### src/rtl/frog_hop_ctrl_pkg.sv
// Shared frog types: facing direction (also used by the renderer for sprite facing),
// hop-controller state and the request priority encoder.
package frogger_pkg;

  typedef enum logic [1:0] {DIR_UP, DIR_DOWN, DIR_RIGHT, DIR_LEFT} dir_t;
  typedef enum logic {ST_IDLE, ST_HOP} state_t;

  // Simultaneous pulses resolve forward > backward > right > left.
  function automatic dir_t pick_dir(input logic fwd, input logic bwd,
                                    input logic rgt, input logic lft);
    if (fwd) return DIR_UP;
    if (bwd) return DIR_DOWN;
    if (rgt) return DIR_RIGHT;
    if (lft) return DIR_LEFT;
    return DIR_UP;
  endfunction

endpackage

### src/rtl/frog_hop_ctrl_if.sv
// Move-request / hop-status bundle between the input conditioner side (master)
// and the frog hop controller (slave).
interface frog_hop_ctrl_if #(
    parameter int GRID_W = 16,
    parameter int GRID_H = 13
);
    import frogger_pkg::*;

    localparam int XW = $clog2(GRID_W);
    localparam int YW = $clog2(GRID_H);

    logic          forward_pulse;
    logic          backward_pulse;
    logic          right_pulse;
    logic          left_pulse;
    logic          freeze;
    logic          respawn;
    logic [XW-1:0] frog_x;
    logic [YW-1:0] frog_y;
    dir_t          hop_dir;
    logic          hopping;
    logic          hop_done;
    logic          blocked;

    modport master (
        output forward_pulse, backward_pulse, right_pulse, left_pulse, freeze, respawn,
        input  frog_x, frog_y, hop_dir, hopping, hop_done, blocked
    );

    modport slave (
        input  forward_pulse, backward_pulse, right_pulse, left_pulse, freeze, respawn,
        output frog_x, frog_y, hop_dir, hopping, hop_done, blocked
    );

endinterface

### src/rtl/frog_hop_ctrl.sv
// Frog hop controller: turns move pulses into paced, edge-clamped grid hops.
// Optional feature: define HOP_QUEUE_EN for a one-entry request buffer during hops.
module frog_hop_ctrl
    import frogger_pkg::*;
#(
    parameter int GRID_W     = 16,
    parameter int GRID_H     = 13,
    parameter int START_X    = 7,
    parameter int START_Y    = 12,
    parameter int HOP_CYCLES = 8
) (
    input  logic           clk,
    input  logic           reset,
    frog_hop_ctrl_if.slave bus
);

    localparam int XW = $clog2(GRID_W);
    localparam int YW = $clog2(GRID_H);
    localparam int CW = $clog2(HOP_CYCLES);

    localparam logic [XW-1:0] X_START = XW'(START_X);
    localparam logic [YW-1:0] Y_START = YW'(START_Y);
    localparam logic [XW:0]   X_LAST  = (XW+1)'(GRID_W - 1);
    localparam logic [YW:0]   Y_LAST  = (YW+1)'(GRID_H - 1);
    localparam logic [XW-1:0] X_ONE   = XW'(1);
    localparam logic [YW-1:0] Y_ONE   = YW'(1);
    localparam logic [CW-1:0] C_LAST  = CW'(HOP_CYCLES - 1);
    localparam logic [CW-1:0] C_ONE   = CW'(1);

    logic          rst_meta;
    logic          rst_sync_n;
    state_t        state;
    logic [CW-1:0] hop_cnt;
    logic [XW-1:0] pos_x;
    logic [YW-1:0] pos_y;
    dir_t          face_dir;
    logic          hopping;
    logic          hop_done;
    logic          blocked;
`ifdef HOP_QUEUE_EN
    logic          buf_vld;
    dir_t          buf_dir;
`endif

    logic          live_vld;
    dir_t          live_dir;
    logic          sel_vld;
    dir_t          sel_dir;
    logic          in_bounds;
    logic [XW-1:0] tgt_x;
    logic [YW-1:0] tgt_y;

    // Reset asserts asynchronously but is released in step with clk.
    always_ff @(posedge clk or negedge reset) begin
        if (!reset) begin
            rst_meta   <= 1'b0;
            rst_sync_n <= 1'b0;
        end else begin
            rst_meta   <= 1'b1;
            rst_sync_n <= rst_meta;
        end
    end

    assign live_vld = !bus.freeze &&
                      (bus.forward_pulse || bus.backward_pulse ||
                       bus.right_pulse   || bus.left_pulse);
    assign live_dir = pick_dir(bus.forward_pulse, bus.backward_pulse,
                               bus.right_pulse, bus.left_pulse);

    // The request to act on now: live in IDLE, buffered-or-live on the last hop cycle.
    always_comb begin
        sel_vld = 1'b0;
        sel_dir = live_dir;
        if (state == ST_IDLE) begin
            sel_vld = live_vld;
        end
`ifdef HOP_QUEUE_EN
        else if (hop_cnt == '0) begin
            sel_vld = buf_vld || live_vld;
            sel_dir = buf_vld ? buf_dir : live_dir;
        end
`endif
    end

    // Bound check on one-bit-wider values so a step past the edge can never wrap.
    always_comb begin
        in_bounds = 1'b0;
        tgt_x     = pos_x;
        tgt_y     = pos_y;
        case (sel_dir)
            DIR_UP: begin
                in_bounds = (pos_y != '0);
                tgt_y     = pos_y - Y_ONE;
            end
            DIR_DOWN: begin
                in_bounds = ({1'b0, pos_y} < Y_LAST);
                tgt_y     = pos_y + Y_ONE;
            end
            DIR_RIGHT: begin
                in_bounds = ({1'b0, pos_x} < X_LAST);
                tgt_x     = pos_x + X_ONE;
            end
            default: begin
                in_bounds = (pos_x != '0);
                tgt_x     = pos_x - X_ONE;
            end
        endcase
    end

    always_ff @(posedge clk or negedge rst_sync_n) begin
        if (!rst_sync_n) begin
            state    <= ST_IDLE;
            hop_cnt  <= '0;
            pos_x    <= X_START;
            pos_y    <= Y_START;
            face_dir <= DIR_UP;
            hopping  <= 1'b0;
            hop_done <= 1'b0;
            blocked  <= 1'b0;
`ifdef HOP_QUEUE_EN
            buf_vld  <= 1'b0;
            buf_dir  <= DIR_UP;
`endif
        end else if (bus.respawn) begin
            state    <= ST_IDLE;
            hop_cnt  <= '0;
            pos_x    <= X_START;
            pos_y    <= Y_START;
            face_dir <= DIR_UP;
            hopping  <= 1'b0;
            hop_done <= 1'b0;
            blocked  <= 1'b0;
`ifdef HOP_QUEUE_EN
            buf_vld  <= 1'b0;
`endif
        end else begin
            hop_done <= 1'b0;
            blocked  <= 1'b0;
            if (state == ST_HOP && hop_cnt != '0) begin
                hop_cnt  <= hop_cnt - C_ONE;
                hop_done <= (hop_cnt == C_ONE);
`ifdef HOP_QUEUE_EN
                if (live_vld && !buf_vld) begin
                    buf_vld <= 1'b1;
                    buf_dir <= live_dir;
                end
`endif
            end else begin
                // IDLE, or the final hop cycle: settle, then act on any selected request.
                state   <= ST_IDLE;
                hopping <= 1'b0;
`ifdef HOP_QUEUE_EN
                buf_vld <= 1'b0;
`endif
                if (sel_vld) begin
                    face_dir <= sel_dir;
                    if (in_bounds) begin
                        pos_x   <= tgt_x;
                        pos_y   <= tgt_y;
                        state   <= ST_HOP;
                        hopping <= 1'b1;
                        hop_cnt <= C_LAST;
                    end else begin
                        blocked <= 1'b1;
                    end
                end
            end
        end
    end

    assign bus.frog_x   = pos_x;
    assign bus.frog_y   = pos_y;
    assign bus.hop_dir  = face_dir;
    assign bus.hopping  = hopping;
    assign bus.hop_done = hop_done;
    assign bus.blocked  = blocked;

endmodule
### src/flat_wrapper.sv
// flat-port wrapper written by rule: the top's interface ports become plain ports
module frog_hop_ctrl_flat import frogger_pkg::*;
#(
    parameter int GRID_W     = 16,
    parameter int GRID_H     = 13,
    parameter int START_X    = 7,
    parameter int START_Y    = 12,
    parameter int HOP_CYCLES = 8
)
  (clk, reset, bus_forward_pulse, bus_backward_pulse, bus_right_pulse, bus_left_pulse, bus_freeze, bus_respawn, bus_frog_x, bus_frog_y, bus_hop_dir, bus_hopping, bus_hop_done, bus_blocked);
  frog_hop_ctrl_if #(.GRID_W(GRID_W), .GRID_H(GRID_H)) bus_i ();
  input  logic clk;
  input  logic reset;
  input wire logic [$bits(bus_i.forward_pulse)-1:0] bus_forward_pulse;
  input wire logic [$bits(bus_i.backward_pulse)-1:0] bus_backward_pulse;
  input wire logic [$bits(bus_i.right_pulse)-1:0] bus_right_pulse;
  input wire logic [$bits(bus_i.left_pulse)-1:0] bus_left_pulse;
  input wire logic [$bits(bus_i.freeze)-1:0] bus_freeze;
  input wire logic [$bits(bus_i.respawn)-1:0] bus_respawn;
  output wire logic [$bits(bus_i.frog_x)-1:0] bus_frog_x;
  output wire logic [$bits(bus_i.frog_y)-1:0] bus_frog_y;
  output wire logic [$bits(bus_i.hop_dir)-1:0] bus_hop_dir;
  output wire logic [$bits(bus_i.hopping)-1:0] bus_hopping;
  output wire logic [$bits(bus_i.hop_done)-1:0] bus_hop_done;
  output wire logic [$bits(bus_i.blocked)-1:0] bus_blocked;
  assign bus_i.forward_pulse = bus_forward_pulse;
  assign bus_i.backward_pulse = bus_backward_pulse;
  assign bus_i.right_pulse = bus_right_pulse;
  assign bus_i.left_pulse = bus_left_pulse;
  assign bus_i.freeze = bus_freeze;
  assign bus_i.respawn = bus_respawn;
  assign bus_frog_x = bus_i.frog_x;
  assign bus_frog_y = bus_i.frog_y;
  assign bus_hop_dir = bus_i.hop_dir;
  assign bus_hopping = bus_i.hopping;
  assign bus_hop_done = bus_i.hop_done;
  assign bus_blocked = bus_i.blocked;
  frog_hop_ctrl #(.GRID_W(GRID_W), .GRID_H(GRID_H), .START_X(START_X), .START_Y(START_Y), .HOP_CYCLES(HOP_CYCLES)) u_core (.clk(clk), .reset(reset), .bus(bus_i));
endmodule
### config.mk
export PLATFORM = asap7
export DESIGN_NAME = frog_hop_ctrl_flat
export DESIGN_NICKNAME = d
export VERILOG_FILES = /design/src/rtl/frog_hop_ctrl_pkg.sv /design/src/rtl/frog_hop_ctrl_if.sv /design/src/rtl/frog_hop_ctrl.sv /design/src/flat_wrapper.sv
export SDC_FILE = /design/constraint.sdc
export NUM_CORES = 1
export LEC_CHECK = 0
export BUFFER_PORTS_ARGS = -buffer_cell BUFx2_ASAP7_75t_R
export CAP_MARGIN = 15
export CORE_UTILIZATION = 45
export CORNER = TC
export CTS_CLUSTER_DIAMETER = 30
export DETAILED_ROUTE_END_ITERATION = 10
export HOLD_SLACK_MARGIN = 15.0
export PLACE_DENSITY = 0.67
export SETUP_SLACK_MARGIN = 2.0
export SYNTH_ARGS = -nofsm -noshare
export SYNTH_HDL_FRONTEND = slang
export SYNTH_SLANG_ARGS = --single-unit
### constraint.sdc
# times in ps, capacitances in fF
create_clock -name clk -period 390 [get_ports clk]
set_clock_uncertainty 5 [all_clocks]
set_input_delay 78 -clock clk [delete_from_list [all_inputs] [get_ports clk]]
set_output_delay 78 -clock clk [all_outputs]
set_load 5 [all_outputs]
### Yosys cells after proc, flatten, opt, wreduce, memory -nomap -nowiden

Index checks and enable logic that the tools add are counted.

* $add $sub $neg: 5
* magnitude comparators: 2
* equal/unequal tests: 5
* mux-type cells: 47
* reductions and logical operators: 20

Operator list (count)
* 2-to-1 mux 4 bit: 8
* 2-to-1 mux 2 bit: 11
* 2-to-1 mux 1 bit: 21
* case mux 4 bit (2 select lines): 2
* 2-to-1 mux 3 bit: 4
* nonzero test 3 bit: 4
* adder 4 x 1 -> 4 bit, second input constant: 2
* < comparator 4 bit, second input constant: 2
* AND reduction 4 bit: 2
* nonzero test 4 bit: 2
* subtractor 4 x 1 -> 4 bit, second input constant: 2
* AND reduction 2 bit: 2
* nonzero test 2 bit: 2
* equality test 3 x 1 -> 1 bit, second input constant: 1
* logical OR 1 bit: 3
* case mux 1 bit (3 select lines): 1
* subtractor 3 x 1 -> 3 bit, second input constant: 1
* equality test 2 x 1 -> 1 bit, second input constant: 1
* equality test 2 bit, second input constant: 1
* logical AND 1 bit: 2
* logical NOT 2 bit: 1
* inequality test 2 x 1 -> 1 bit, second input constant: 1
* inequality test 2 bit, second input constant: 1
* OR reduction 2 bit: 1
* logical NOT 1 bit: 1

* flip-flop bits (word level): 18
* input port bits: 8
* output and inout port bits: 13
* word-level logic and storage cells: 88

### Depth between registers and ports, before layout

Gate-level depths: netlist of the first run.

* depth after elaboration: 18
* gate-level depth with buffers: 8
* gate-level depth less buffers: 8

### Least setup slack after synthesis of the first run

OpenSTA, ideal clock, no wires.

* path kind: input to register
* from: input bus_backward_pulse
* to: register u_core.pos_x[3] (netlist: u_core.bus.frog_x[3])
* setup time: 19.0 ps
* arrival: 273.8 ps
* data required time: 366.0 ps
* path slack: 92.2 ps
* stages: 8
* buffers on the path: 0
* cells stage by stage: NOR2x2 -> NAND2x1 -> FAx1 -> INVx1 -> FAx1 -> XNOR2x2 -> AND5x1 -> AO21x1

* word-level cells in the longest chain between the ends: 14
* elaborated cells between the ends (all ways): 28
* those cells by class: eq/ne: 3; mux: 16; reduce/logical: 9

Ends and longest elaborated chain
* start, declared: line flat_wrapper.sv:15 `input wire logic [$bits(bus_i.backward_pulse)-1:0] bus_backward_pulse;`
* 2-to-1 mux 2 bit: line frog_hop_ctrl_pkg.sv:12 `if (bwd) return DIR_DOWN;`
* 2-to-1 mux 2 bit: line frog_hop_ctrl_pkg.sv:13 `if (rgt) return DIR_RIGHT;`
* 2-to-1 mux 2 bit: line frog_hop_ctrl_pkg.sv:14 `if (lft) return DIR_LEFT;`
* 2-to-1 mux 2 bit: line frog_hop_ctrl_pkg.sv:15 `return DIR_UP;`
* 2-to-1 mux 2 bit: line frog_hop_ctrl_pkg.sv:14
* 2-to-1 mux 2 bit: line frog_hop_ctrl_pkg.sv:13
* 2-to-1 mux 2 bit: line frog_hop_ctrl_pkg.sv:12
* equality test 2 x 1 -> 1 bit / logical NOT 2 bit (equally long branches): line frog_hop_ctrl.sv:90 `case (sel_dir)`
* OR reduction 2 bit (no line)
* case mux 4 bit (2 select lines): line frog_hop_ctrl.sv:90
* 2-to-1 mux 4 bit: line frog_hop_ctrl.sv:157 `if (in_bounds) begin`
* 2-to-1 mux 4 bit: line frog_hop_ctrl.sv:155 `if (sel_vld) begin`
* 2-to-1 mux 4 bit: line frog_hop_ctrl.sv:139 `if (state == ST_HOP && hop_cnt != '0) begin`
* 2-to-1 mux 4 bit: line frog_hop_ctrl.sv:124 `end else if (bus.respawn) begin`
* end signal, assigned: line frog_hop_ctrl.sv:158 `pos_x <= tgt_x;`
* end, declared: line frog_hop_ctrl.sv:34 `logic [XW-1:0] pos_x;`

Several ways; a longest one is shown, not always the timed one. The select of a mux whose other input is x is not followed.
A chain may end at the register's enable or synchronous reset.

### Worst setup path in the final report of the first run

* from: register u_core.pos_x[3] (netlist: u_core.bus.frog_x[3])
* to: register u_core.pos_y[2] (netlist: u_core.bus.frog_y[2])

* word-level cells in the longest chain between the ends: 4
* elaborated cells between the ends (all ways): 5
* those cells by class: order compare: 1; mux: 1; reduce/logical: 3

Ends and longest elaborated chain
* < comparator 4 bit / nonzero test 4 bit (equally long branches): line frog_hop_ctrl.sv:100, frog_hop_ctrl.sv:104
* case mux 1 bit (3 select lines) (*): line frog_hop_ctrl.sv:90
* nonzero test 2 bit (no line) (*)
* AND reduction 4 bit (no line) (*)
* end signal, assigned: line frog_hop_ctrl.sv:159 `pos_y <= tgt_y;`
* end, declared: line frog_hop_ctrl.sv:35 `logic [YW-1:0] pos_y;`

Every way passes the cells marked *; elsewhere a longest branch is shown, timed or not.

==> flow_metrics.py, run 1 <==
metrics = {
    "yosys": {
        "yosysUniqueCellTypes": 34,
        "yosys_warnings": 1,
        "postSynthAreaPerCell_um2": 0.1417,
        "ys_seq_area_share_pct": 39.46,
        "ys.flop_type": "DFFASRHQNx1",
        "synth_area_um2": 17.29,
        "synth_cells": 122,
        "ys_async_sr_fraction_pct": 100.0,
        "ys_seq_elements": 18,
    },
    "global_route": {
        "grt.overflow.total": 0,
        "grt_max_degree": 17,
        "grt_pass1_wl_um": 486,
        "grt_use_total_pct": 5.691,
        "first_global_vias": 1158,
    },
    "place": {
        "pre_cts_ws_ps": 52.73,
        "dpl.hpwl_um": 245.2,
        "gp_congestion": 0.4937,
        "portBuffers": 20,
    },
    "setup_path": {
        "r2r-end": "u_core.bus.frog_y[2]",
        "crit_path_cell_trace": "OR4x1 -> AND3x2 -> OR3x1 -> OR4x1 -> OA211x2",
        "regToRegSetupSlack_ps": 96,
        "crit_path_max_fanout": 10,
        "start_kind": "register",
        "worstPathArrival_ps": 330,
        "crit_path_frequent_cell": "OR4x1",
        "crit_family": "simple AND/OR/NAND/NOR gates",
        "critical_path_class": "reg2reg",
        "reg2regPathDepth": 5,
        "max_stage_delay_ps": 82,
        "crit_start": "u_core.bus.frog_x[3]",
        "slowest_stage": "DFFASRHQNx1",
        "critPathBufInv": 0,
        "crit_required_ps": 426,
        "critPathCaptureType": "register",
        "r2r_start": "u_core.bus.frog_x[3]",
    },
    "layout": {
        "drive_above_1_share_pct": 37.04,
        "layout.nets": 175,
        "area_growth_pct": 21.16,
        "nFillCells": 223,
        "antennaDiodeCount": 0,
    },
    "timing": {
        "hold_viol_final": 0,
        "min_period_ps": 293.8,
        "finalSetupTns_ps": 0,
        "report.final.slew_viol_count": 0,
        "rsz0062_at_grt": "false",
        "slew-limit-headroom_pct": 53.96,
        "fmax_mhz": 3404,
        "setup_slack_ps": 96.19,
        "worst_slew_pin_slew_ps": 147.3,
        "fin_crit_sh_pct": 75.34,
        "final-setup-viol-count": 0,
    },
    "detailed_routing": {
        "via_count": 1235,
        "drtIter0Drc": 25,
        "vias_per_cell": 5.995,
        "ant_nets": 0,
        "route.detailed.drc": 0,
        "routed_wl_um": 297,
        "dr.pass1.iters": 2,
        "wire_per_inst_um": 1.442,
    },
    "floorplanning": {
        "rows": 22,
        "fp.dieW_um": 8.198,
        "ios": 21,
        "initial_core_util_pct": 47.29,
        "core_area_um2": 36.57,
        "die_area_um2": 67.21,
        "die_h_um": 8.198,
    },
    "clocking": {
        "numCtsBuffers": 3,
        "post_cts_resized": 0,
        "root_buffer": "BUFx2",
        "clk_latency_ps": 45,
        "max-clock-path-buffers": 2,
        "path_clk_slew_ps": 31,
        "cts_tree": "built",
        "hold_buffers": 1,
        "cts_setup_buffers": 0,
        "cts.sinks": 18,
        "htree_levels": 1,
    },
    "power_and_ir_drop": {
        "pwr_density_cell_nw_per_um2": 7717,
        "cellLeakagePower_nw": 14.06,
        "irDropWorstVdd_v": 0.002057,
    },
    "min_path": {
        "hp-class": "in2async",
    },
    "flow_run": {
        "max_cap_violations": 0,
    },
    "status": {
        "status": "completed",
    },
}
==> kinds of logic (layout without fill, tap and decap cells) <==
group | after synthesis | in the layout | synth area share (%)
AO/OA/AOI/OAI | 33 | 33 | 23.10
XOR/XNOR | 3 | 3 | 2.782
adder cells (fa/ha/maj) | 4 | 4 | 4.722
buffers and inverters | 27 | 49 | 8.516
flip-flops | 18 | 18 | 39.46
other | 1 | 19 | 0.2530
AND/OR/NAND/NOR | 36 | 36 | 21.16
==> worst max path at each step <==
stage / endpoint / slack (ps) / cells past startpoint
after floorplan: u_core.bus.frog_x[3] / 92 / 8
after global placement: u_core.bus.frog_x[3] / 57 / 9
after detailed placement: u_core.bus.frog_x[3] / 53 / 9
after CTS: u_core.bus.frog_y[2] / 99 / 5
after global routing: u_core.bus.frog_y[2] / 91 / 5
final: u_core.bus.frog_y[2] / 96 / 5
==> state kept, by name, indices dropped and copies added, names as in the netlist <==
register and count:
u_core.state 1, u_core.hop_cnt 3, u_core.bus.hop_dir 2, u_core.bus.hop_done 1, u_core.rst_sync_n 1, u_core.rst_meta 1
u_core.bus.frog_y 4, u_core.bus.frog_x 4, u_core.bus.blocked 1
==> worst register-to-register path: stages, from the launching register on <==
cell	delay, ps
DFFASRHQNx1	82
OR4x1	44
AND3x2	23
OR3x1	56
OR4x1	45
OA211x2	36
==> placed cells by master, fill, tap and decap left out, types with 4 or more instances in the layout <==
cell type     n
AND2x2        4
TIEHIx1      19
BUFx2        24
OA21x2        9
OA211x2       7
FAx1          4
NAND2x1       6
OR3x1         4
AO21x1        7
INVx1        22
NOR2x1        4
DFFASRHQNx1  18
==> synth_stat cells, drive strengths merged (3+ instances only) <==
cell type	n	area share [%]
AND2	4	2.0
AND3	5	2.8
AO21	7	3.5
BUF	4	2.4
DFFASRHQN	18	39
FA	4	4.7
INV	23	6.1
NAND2	6	3.0
NOR2	5	2.9
OA21	9	5.3
OA211	7	4.7
OR3	4	2.0
XNOR2	3	2.8
==> per-stage QoR <==
step,total power [mW],instances,hold WS (ps),cell area (um2),util (%)
3_3_place_gp,0.1288,201,42.07,20.48,56.02
5_1_grt,0.1673,206,24.39,20.95,57.30
6_report,0.1617,206,26.91,20.95,57.30
3_5_place_dp,0.1297,201,42.72,20.48,56.02
2_1_floorplan,0.1187,140,41.63,18.08,-
4_1_cts,0.1629,206,26.06,20.95,57.30
==> per-layer routing <==
metal | global-route usage (%) | wire (um)
M2 | 11.58 | 110
M3 | 12.11 | 151
M4 | 2.396 | 26
M5 | 1.675 | 9
M6 | 0 | 0
M7 | 0 | 0
==> final cells by class <==
class	instances	area, um2	area share, %
clock buffers	4	0.3937	1.879
inverters	23	1.050	5.010
multi-input cells	76	8.952	42.73
flip-flops and latches	18	6.823	32.57
well taps	44	1.283	6.124
tie cells	19	0.8311	3.967
repair buffers	22	1.618	7.724
==> power breakdown <==
part	internal [mW]	switching (mW)	total, mW
Sequential	0.0514	0.00981	0.0612
Combinational	0.0296	0.0377	0.0673
Clock	0.0165	0.0167	0.0332
(Power assumes the default switching activity.)
==> run 2: changes to the inputs <==
ABC_AREA = 1   (was unset)
PLACE_DENSITY = 0.69   (was 0.67)
clock period = 250 ps   (was 390 ps; I/O delays follow)
==> flow_metrics.py, run 2 <==
metrics = {
    "layout": {
        "final_cell_mix": "BUFx3 (34), BUFx2 (23), INVx1 (21)",
        "postLayoutCoreUtil_pct": 65.57,
        "final_common_cell": "BUFx3",
        "antennaDiodeCount": 0,
        "final_area_um2": 27.99,
        "multi_input_area_um2": 11.78,
        "layout.nets": 245,
        "drive_above_1_share_pct": 41.81,
        "nFillCells": 226,
        "stdcell_count": 280,
        "area_growth_pct": 40.66,
        "seqCellArea_um2": 6.823,
    },
    "power_and_ir_drop": {
        "clkPwrFrac_pct": 15.0,
        "switchingPower_mw": 0.1573,
        "swShare_pct": 43.49,
        "seqPwrFrac_pct": 28.5,
        "power_frac_comb_pct": 56.5,
        "cellLeakagePower_nw": 22.17,
        "pwr_density_cell_nw_per_um2": 12930,
        "power.total_mw": 0.3618,
        "internal-power_mw": 0.2045,
        "irDropWorstVdd_v": 0.002698,
    },
    "flow_run": {
        "max_cap_violations": 0,
    },
    "yosys": {
        "netlist_top_cells_count": "INVx1 (26), NOR2x1 (20), NAND2x1 (19)",
        "synth_compound_area_share_pct": 17.95,
        "synth_comb_area_leader": "simple AND/OR/NAND/NOR gates",
        "synth_cells": 154,
        "yosysTopAreaCellShare_pct": 34.29,
        "ys_seq_area_share_pct": 34.29,
        "synthAdderAreaFrac_pct": 4.103,
        "synth.most_common_cell": "INVx1",
        "yosysUniqueCellTypes": 28,
        "yosys_warnings": 1,
        "synth_area_leader_cell": "DFFASRHQNx1",
        "ys_seq_elements": 18,
        "ys.flop_type": "DFFASRHQNx1",
        "synth-xor-area-share_pct": 4.029,
        "ys_async_sr_fraction_pct": 100.0,
        "synth_area_um2": 19.90,
        "netlist_top_cells_area": "DFFASRHQNx1 (34%), NOR2x1 (8.8%), NAND2x1 (8.4%)",
        "postSynthAreaPerCell_um2": 0.1292,
        "synthSimpleGateAreaFrac_pct": 30.33,
    },
    "min_path": {
        "hp-class": "in2async",
    },
    "detailed_routing": {
        "wl_m2_um": 138,
        "wl_m3_um": 219,
        "via_count": 1476,
        "routed_wl_um": 392,
        "dr.pass1.iters": 2,
        "wire_per_inst_um": 1.400,
        "drtIter0Drc": 5,
        "vias_per_cell": 5.271,
        "ant_nets": 0,
        "route.detailed.drc": 0,
        "dr_wl_m4_um": 21,
    },
    "setup_path": {
        "reg2regPathDepth": 8,
        "crit_path_cell_trace": "FAx1 -> INVx1 -> FAx1 -> XOR2x2 -> XOR2x2 -> NAND2x1 -> NOR2x1 -> NOR2x1",
        "r2r-end": "u_core.bus.frog_y[3]",
        "max_stage_delay_ps": 80,
        "crit_path_max_fanout": 3,
        "worstPathArrival_ps": 305,
        "crit_required_ps": 277,
        "critPathCaptureType": "register",
        "start_kind": "register",
        "r2r_start": "u_core.bus.frog_y[0]",
        "slowest_stage": "DFFASRHQNx1",
        "critPathBufInv": 1,
        "regToRegSetupSlack_ps": -29,
        "critical_path_class": "reg2reg",
        "crit_family": "flip-flops",
    },
    "clocking": {
        "numCtsBuffers": 3,
        "cts_tree": "built",
        "htree_levels": 1,
        "path_clk_slew_ps": 32,
        "max-clock-path-buffers": 2,
        "cts.sinks": 18,
        "clk_latency_ps": 47,
        "root_buffer": "BUFx2",
    },
    "status": {
        "status": "finished, violations left",
        "violations": "setup timing",
    },
    "timing": {
        "min_period_ps": 278.6,
        "finalSetupTns_ps": -221.9,
        "setup_slack_ps": -28.60,
        "rsz0062_at_grt": "true",
        "slew-limit-headroom_pct": 67.00,
        "final-setup-viol-count": 12,
        "report.final.slew_viol_count": 0,
        "holdWs_ps": 28.82,
        "hold_viol_final": 0,
        "fmax_mhz": 3589,
        "fin_crit_sh_pct": 111.4,
        "worst_slew_pin_slew_ps": 105.6,
    },
    "floorplanning": {
        "core_area_um2": 42.69,
        "die_h_um": 8.650,
        "fp.dieW_um": 8.650,
        "die_area_um2": 74.82,
        "ios": 21,
        "initial_core_util_pct": 46.62,
        "rows": 24,
    },
    "global_route": {
        "grt_max_degree": 11,
        "grt_use_total_pct": 6.918,
        "grt.overflow.total": 0,
        "grt_pass1_wl_um": 673,
        "first_global_vias": 1545,
    },
    "place": {
        "gp_congestion": 0.4966,
        "dpl.hpwl_um": 319.3,
        "dp.cells": 265,
        "place_area_um2": 26.24,
        "pre_cts_ws_ps": -65.46,
        "portBuffers": 20,
    },
}
## run 2: changes by cell type in the layout (fill, tap and decap cells not counted), sizes merged, moves of 8 or more
cell   change
AOI21     +11
BUF       +37
INV        +8
NAND2     +14
NOR2      +16
OA21       -8
## run 2: area by class of cell
class	instances	area share [%]
well taps	48	5.000
tie cells	19	2.969
flip-flops and latches	18	24.38
repair buffers	59	18.44
multi-input cells	101	42.08
inverters	31	5.729
clock buffers	4	1.406
## run 2: worst max path at each step
stage | cells after the start | end | slack, ps | start
CTS | 8 | u_core.bus.frog_x[3] | -31 | u_core.bus.frog_x[1]
global route | 8 | u_core.bus.frog_y[3] | -38 | u_core.bus.frog_y[0]
finish | 8 | u_core.bus.frog_y[3] | -29 | u_core.bus.frog_y[0]
floorplan | 8 | u_core.bus.frog_x[3] | -48 | u_core.bus.frog_x[0]
global placement | 10 | u_core.bus.frog_x[3] | -58 | bus_forward_pulse
detailed placement | 11 | u_core.bus.frog_y[3] | -65 | bus_forward_pulse
## run 2: logic make-up (layout without fill, tap and decap cells)
kind of cell               Yosys count  after routing
AOI/OAI and AO/OA                   32             32
xor gates and xnor gates             5              5
adders and majority gates            4              4
buffers and inverters               34             94
DFF                                 18             18
other                                1             19
and+or+nand+nor                     60             60
## run 2: power groups by stage
stage	clock network, mW	logic, mW	registers (mW)
6_report	0.0544	0.204	0.103
5_1_grt	0.0563	0.213	0.104
4_1_cts	0.0551	0.202	0.103
3_5_place_dp	0	0.194	0.106
3_3_place_gp	0	0.191	0.105
2_1_floorplan	0	0.145	0.108
## run 2: timing repair
action | 4_1_cts | 5_1_grt
pin swaps | 19 | 9
gates cloned | 1 | 0
setup buffers | 4 | 3
hold buffers | 3 | 0
setup endpoints to repair | 14 | 16
hold endpoints to repair | 2 | 0
gates resized for setup | 9 | 6
## run 2: per-layer routing
layer	up-vias	GRT usage [%]	part of all wire, %
M1	599	-	-
M2	810	14.25	35
M3	52	15.52	56
M4	15	1.470	5.4
M5	0	1.995	3.1
M6	0	0	0
M7	-	0	0
## run 2: worst reg2reg max path: stages (launching register included)
cell and delay [ps]:
DFFASRHQNx1 80, FAx1 31, INVx1 19, FAx1 27, XOR2x2 34, XOR2x2 27
NAND2x1 12, NOR2x1 17, NOR2x1 13
==> run 3: changes to the inputs <==
CORE_UTILIZATION = 52   (was 45)
PLACE_DENSITY = 0.77   (was 0.69)
==> flow_metrics.py, run 3 (synthesis gave the netlist of run 2 again) <==
metrics = {
    "layout": {
        "nFillCells": 197,
        "drive_above_1_share_pct": 41.20,
        "final_common_cell": "BUFx3",
        "final_cell_mix": "BUFx3 (38), BUFx2 (22), INVx1 (20)",
        "multi_input_area_um2": 11.61,
        "postLayoutCoreUtil_pct": 75.64,
        "seqCellArea_um2": 6.823,
        "area_growth_pct": 38.97,
        "antennaDiodeCount": 0,
        "layout.nets": 246,
    },
    "timing": {
        "worst_slew_pin_slew_ps": 96.40,
        "fin_crit_sh_pct": 109.8,
        "fmax_mhz": 3643,
        "setup_slack_ps": -24.48,
        "slew-limit-headroom_pct": 69.88,
        "rsz0062_at_grt": "true",
        "report.final.slew_viol_count": 0,
        "hold_viol_final": 0,
        "final-setup-viol-count": 13,
        "min_period_ps": 274.5,
    },
    "flow_run": {
        "max_cap_violations": 0,
    },
    "floorplanning": {
        "ios": 21,
        "fp.dieW_um": 8.186,
        "rows": 22,
        "die_area_um2": 67.01,
        "die_h_um": 8.186,
        "core_area_um2": 36.57,
        "initial_core_util_pct": 54.43,
    },
    "setup_path": {
        "crit_required_ps": 276,
        "max_stage_delay_ps": 73,
        "crit_path_cell_trace": "INVx3 -> FAx1 -> INVx1 -> FAx1 -> XNOR2x2 -> XOR2x2 -> NAND3x1 -> AOI21x1",
        "slowest_stage": "DFFASRHQNx1",
        "crit_path_max_fanout": 2,
        "start_kind": "register",
        "crit_path_frequent_cell": "FAx1",
        "worstPathArrival_ps": 301,
        "crit_family": "XOR/XNOR gates",
        "critical_path_class": "reg2reg",
        "critPathBufInv": 2,
        "critPathCaptureType": "register",
    },
    "global_route": {
        "grt.overflow.total": 0,
        "first_global_vias": 1526,
        "use_m3_pct": 17.17,
        "m2_usage_pct": 15.10,
        "grt_use_total_pct": 7.419,
        "grt_pass1_wl_um": 650,
        "busiest_layer": "M3",
        "grt_max_degree": 11,
        "use_m4_pct": 1.781,
    },
    "clocking": {
        "max-clock-path-buffers": 2,
        "root_buffer": "BUFx2",
        "htree_levels": 1,
        "path_clk_slew_ps": 35,
        "clk_latency_ps": 46,
        "cts_tree": "built",
        "numCtsBuffers": 3,
        "cts.sinks": 18,
    },
    "detailed_routing": {
        "routed_wl_um": 360,
        "via_count": 1465,
        "wl_m3_um": 198,
        "ant_nets": 0,
        "wire_per_inst_um": 1.300,
        "route.detailed.drc": 0,
        "wl_m2_um": 127,
        "drtIter0Drc": 20,
        "dr.pass1.iters": 2,
        "vias_per_cell": 5.289,
        "dr_wl_m4_um": 23,
    },
    "power_and_ir_drop": {
        "internal-power_mw": 0.2100,
        "power_frac_comb_pct": 57.4,
        "swShare_pct": 42.51,
        "cellLeakagePower_nw": 21.49,
        "clkPwrFrac_pct": 14.6,
        "pwr_density_cell_nw_per_um2": 13210,
        "irDropWorstVdd_v": 0.003867,
        "switchingPower_mw": 0.1553,
        "power.total_mw": 0.3653,
        "seqPwrFrac_pct": 27.9,
    },
    "place": {
        "portBuffers": 20,
        "gp_congestion": 0.4814,
        "pre_cts_ws_ps": -57.28,
        "dpl.hpwl_um": 303.1,
    },
    "status": {
        "violations": "setup timing",
        "status": "finished, violations left",
    },
    "min_path": {
        "hp-class": "in2async",
    },
}
==> run 3: cell types whose count changed in the layout (fill, tap and decap cells not counted), moves of 2 or more <==
cell,change
NAND2x1,+2
NAND2x2,-2
BUFx6f,-3
BUFx3,+4
INVx2,+2
==> run 3: final cells by class <==
type                    count  area share, %
clock buffers               4          1.423
inverters                  31          5.799
multi-input cells         101          41.96
flip-flops and latches     18          24.67
well taps                  44          4.639
tie cells                  19          3.005
repair buffers             60          18.50
==> run 3: what timing repair did <==
item                       in CTS  in global routing
hold endpoints to repair        2                  0
gates cloned                    1                  0
pin swaps                      17                  8
hold buffers                    3                  0
setup endpoints to repair      14                 17
gates resized for setup         6                  4
setup buffers                   5                  2
==> run 3: metrics by stage <==
| step | cells | hold WS (ps) | setup TNS [ps] | cell area (um2) |
|---|---|---|---|---|
| global route | 277 | 28.67 | -314.2 | 27.66 |
| finish | 277 | 29.63 | -197.6 | 27.66 |
| detailed placement | 262 | 37.44 | -342.1 | 26.16 |
| floorplan | 172 | 23.84 | -110.3 | 21.24 |
| CTS | 275 | 28.43 | -177.9 | 27.38 |
| global placement | 262 | 37.27 | -298.7 | 26.16 |
==> run 3: worst register-to-register path, stage by stage, from the launching register on <==
cell and delay [ps]:
DFFASRHQNx1 73, INVx3 14, FAx1 23, INVx1 18, FAx1 26, XNOR2x2 41, XOR2x2 34, NAND3x1 12
AOI21x1 15
==> run 3: worst paths after layout <==
path | start | to | slack [ps] | cells past startpoint
max | u_core.bus.frog_x[0] | u_core.bus.frog_x[3] | -24 | 8
min | reset | u_core.rst_sync_n | 30 | 4
max reg2reg | u_core.bus.frog_x[0] | u_core.bus.frog_x[3] | -24 | 8
min reg2reg | u_core.rst_meta | u_core.rst_sync_n | 42 | 1
max in group asynchronous | u_core.rst_sync_n | u_core.bus.hop_dir[0] | 114 | 2
min in group clk | bus_respawn | u_core.bus.frog_x[3] | 32 | 3
==> run 3: power by group through the flow <==
stage               registers, mW  clock network (mW)  logic (mW)
global placement            0.105                   0       0.192
CTS                         0.102              0.0539       0.208
floorplan                   0.108                   0       0.145
detailed placement          0.105                   0       0.195
finish                      0.102              0.0535       0.210
global route                0.103              0.0562       0.219
==> run 3: routing by layer <==
| layer | up-vias | part of all wire (%) |
|---|---|---|
| M7 | - | 0 |
| M3 | 51 | 55 |
| M6 | 0 | 0 |
| M5 | 0 | 3.1 |
| M2 | 801 | 35 |
| M1 | 601 | - |
| M4 | 12 | 6.4 |
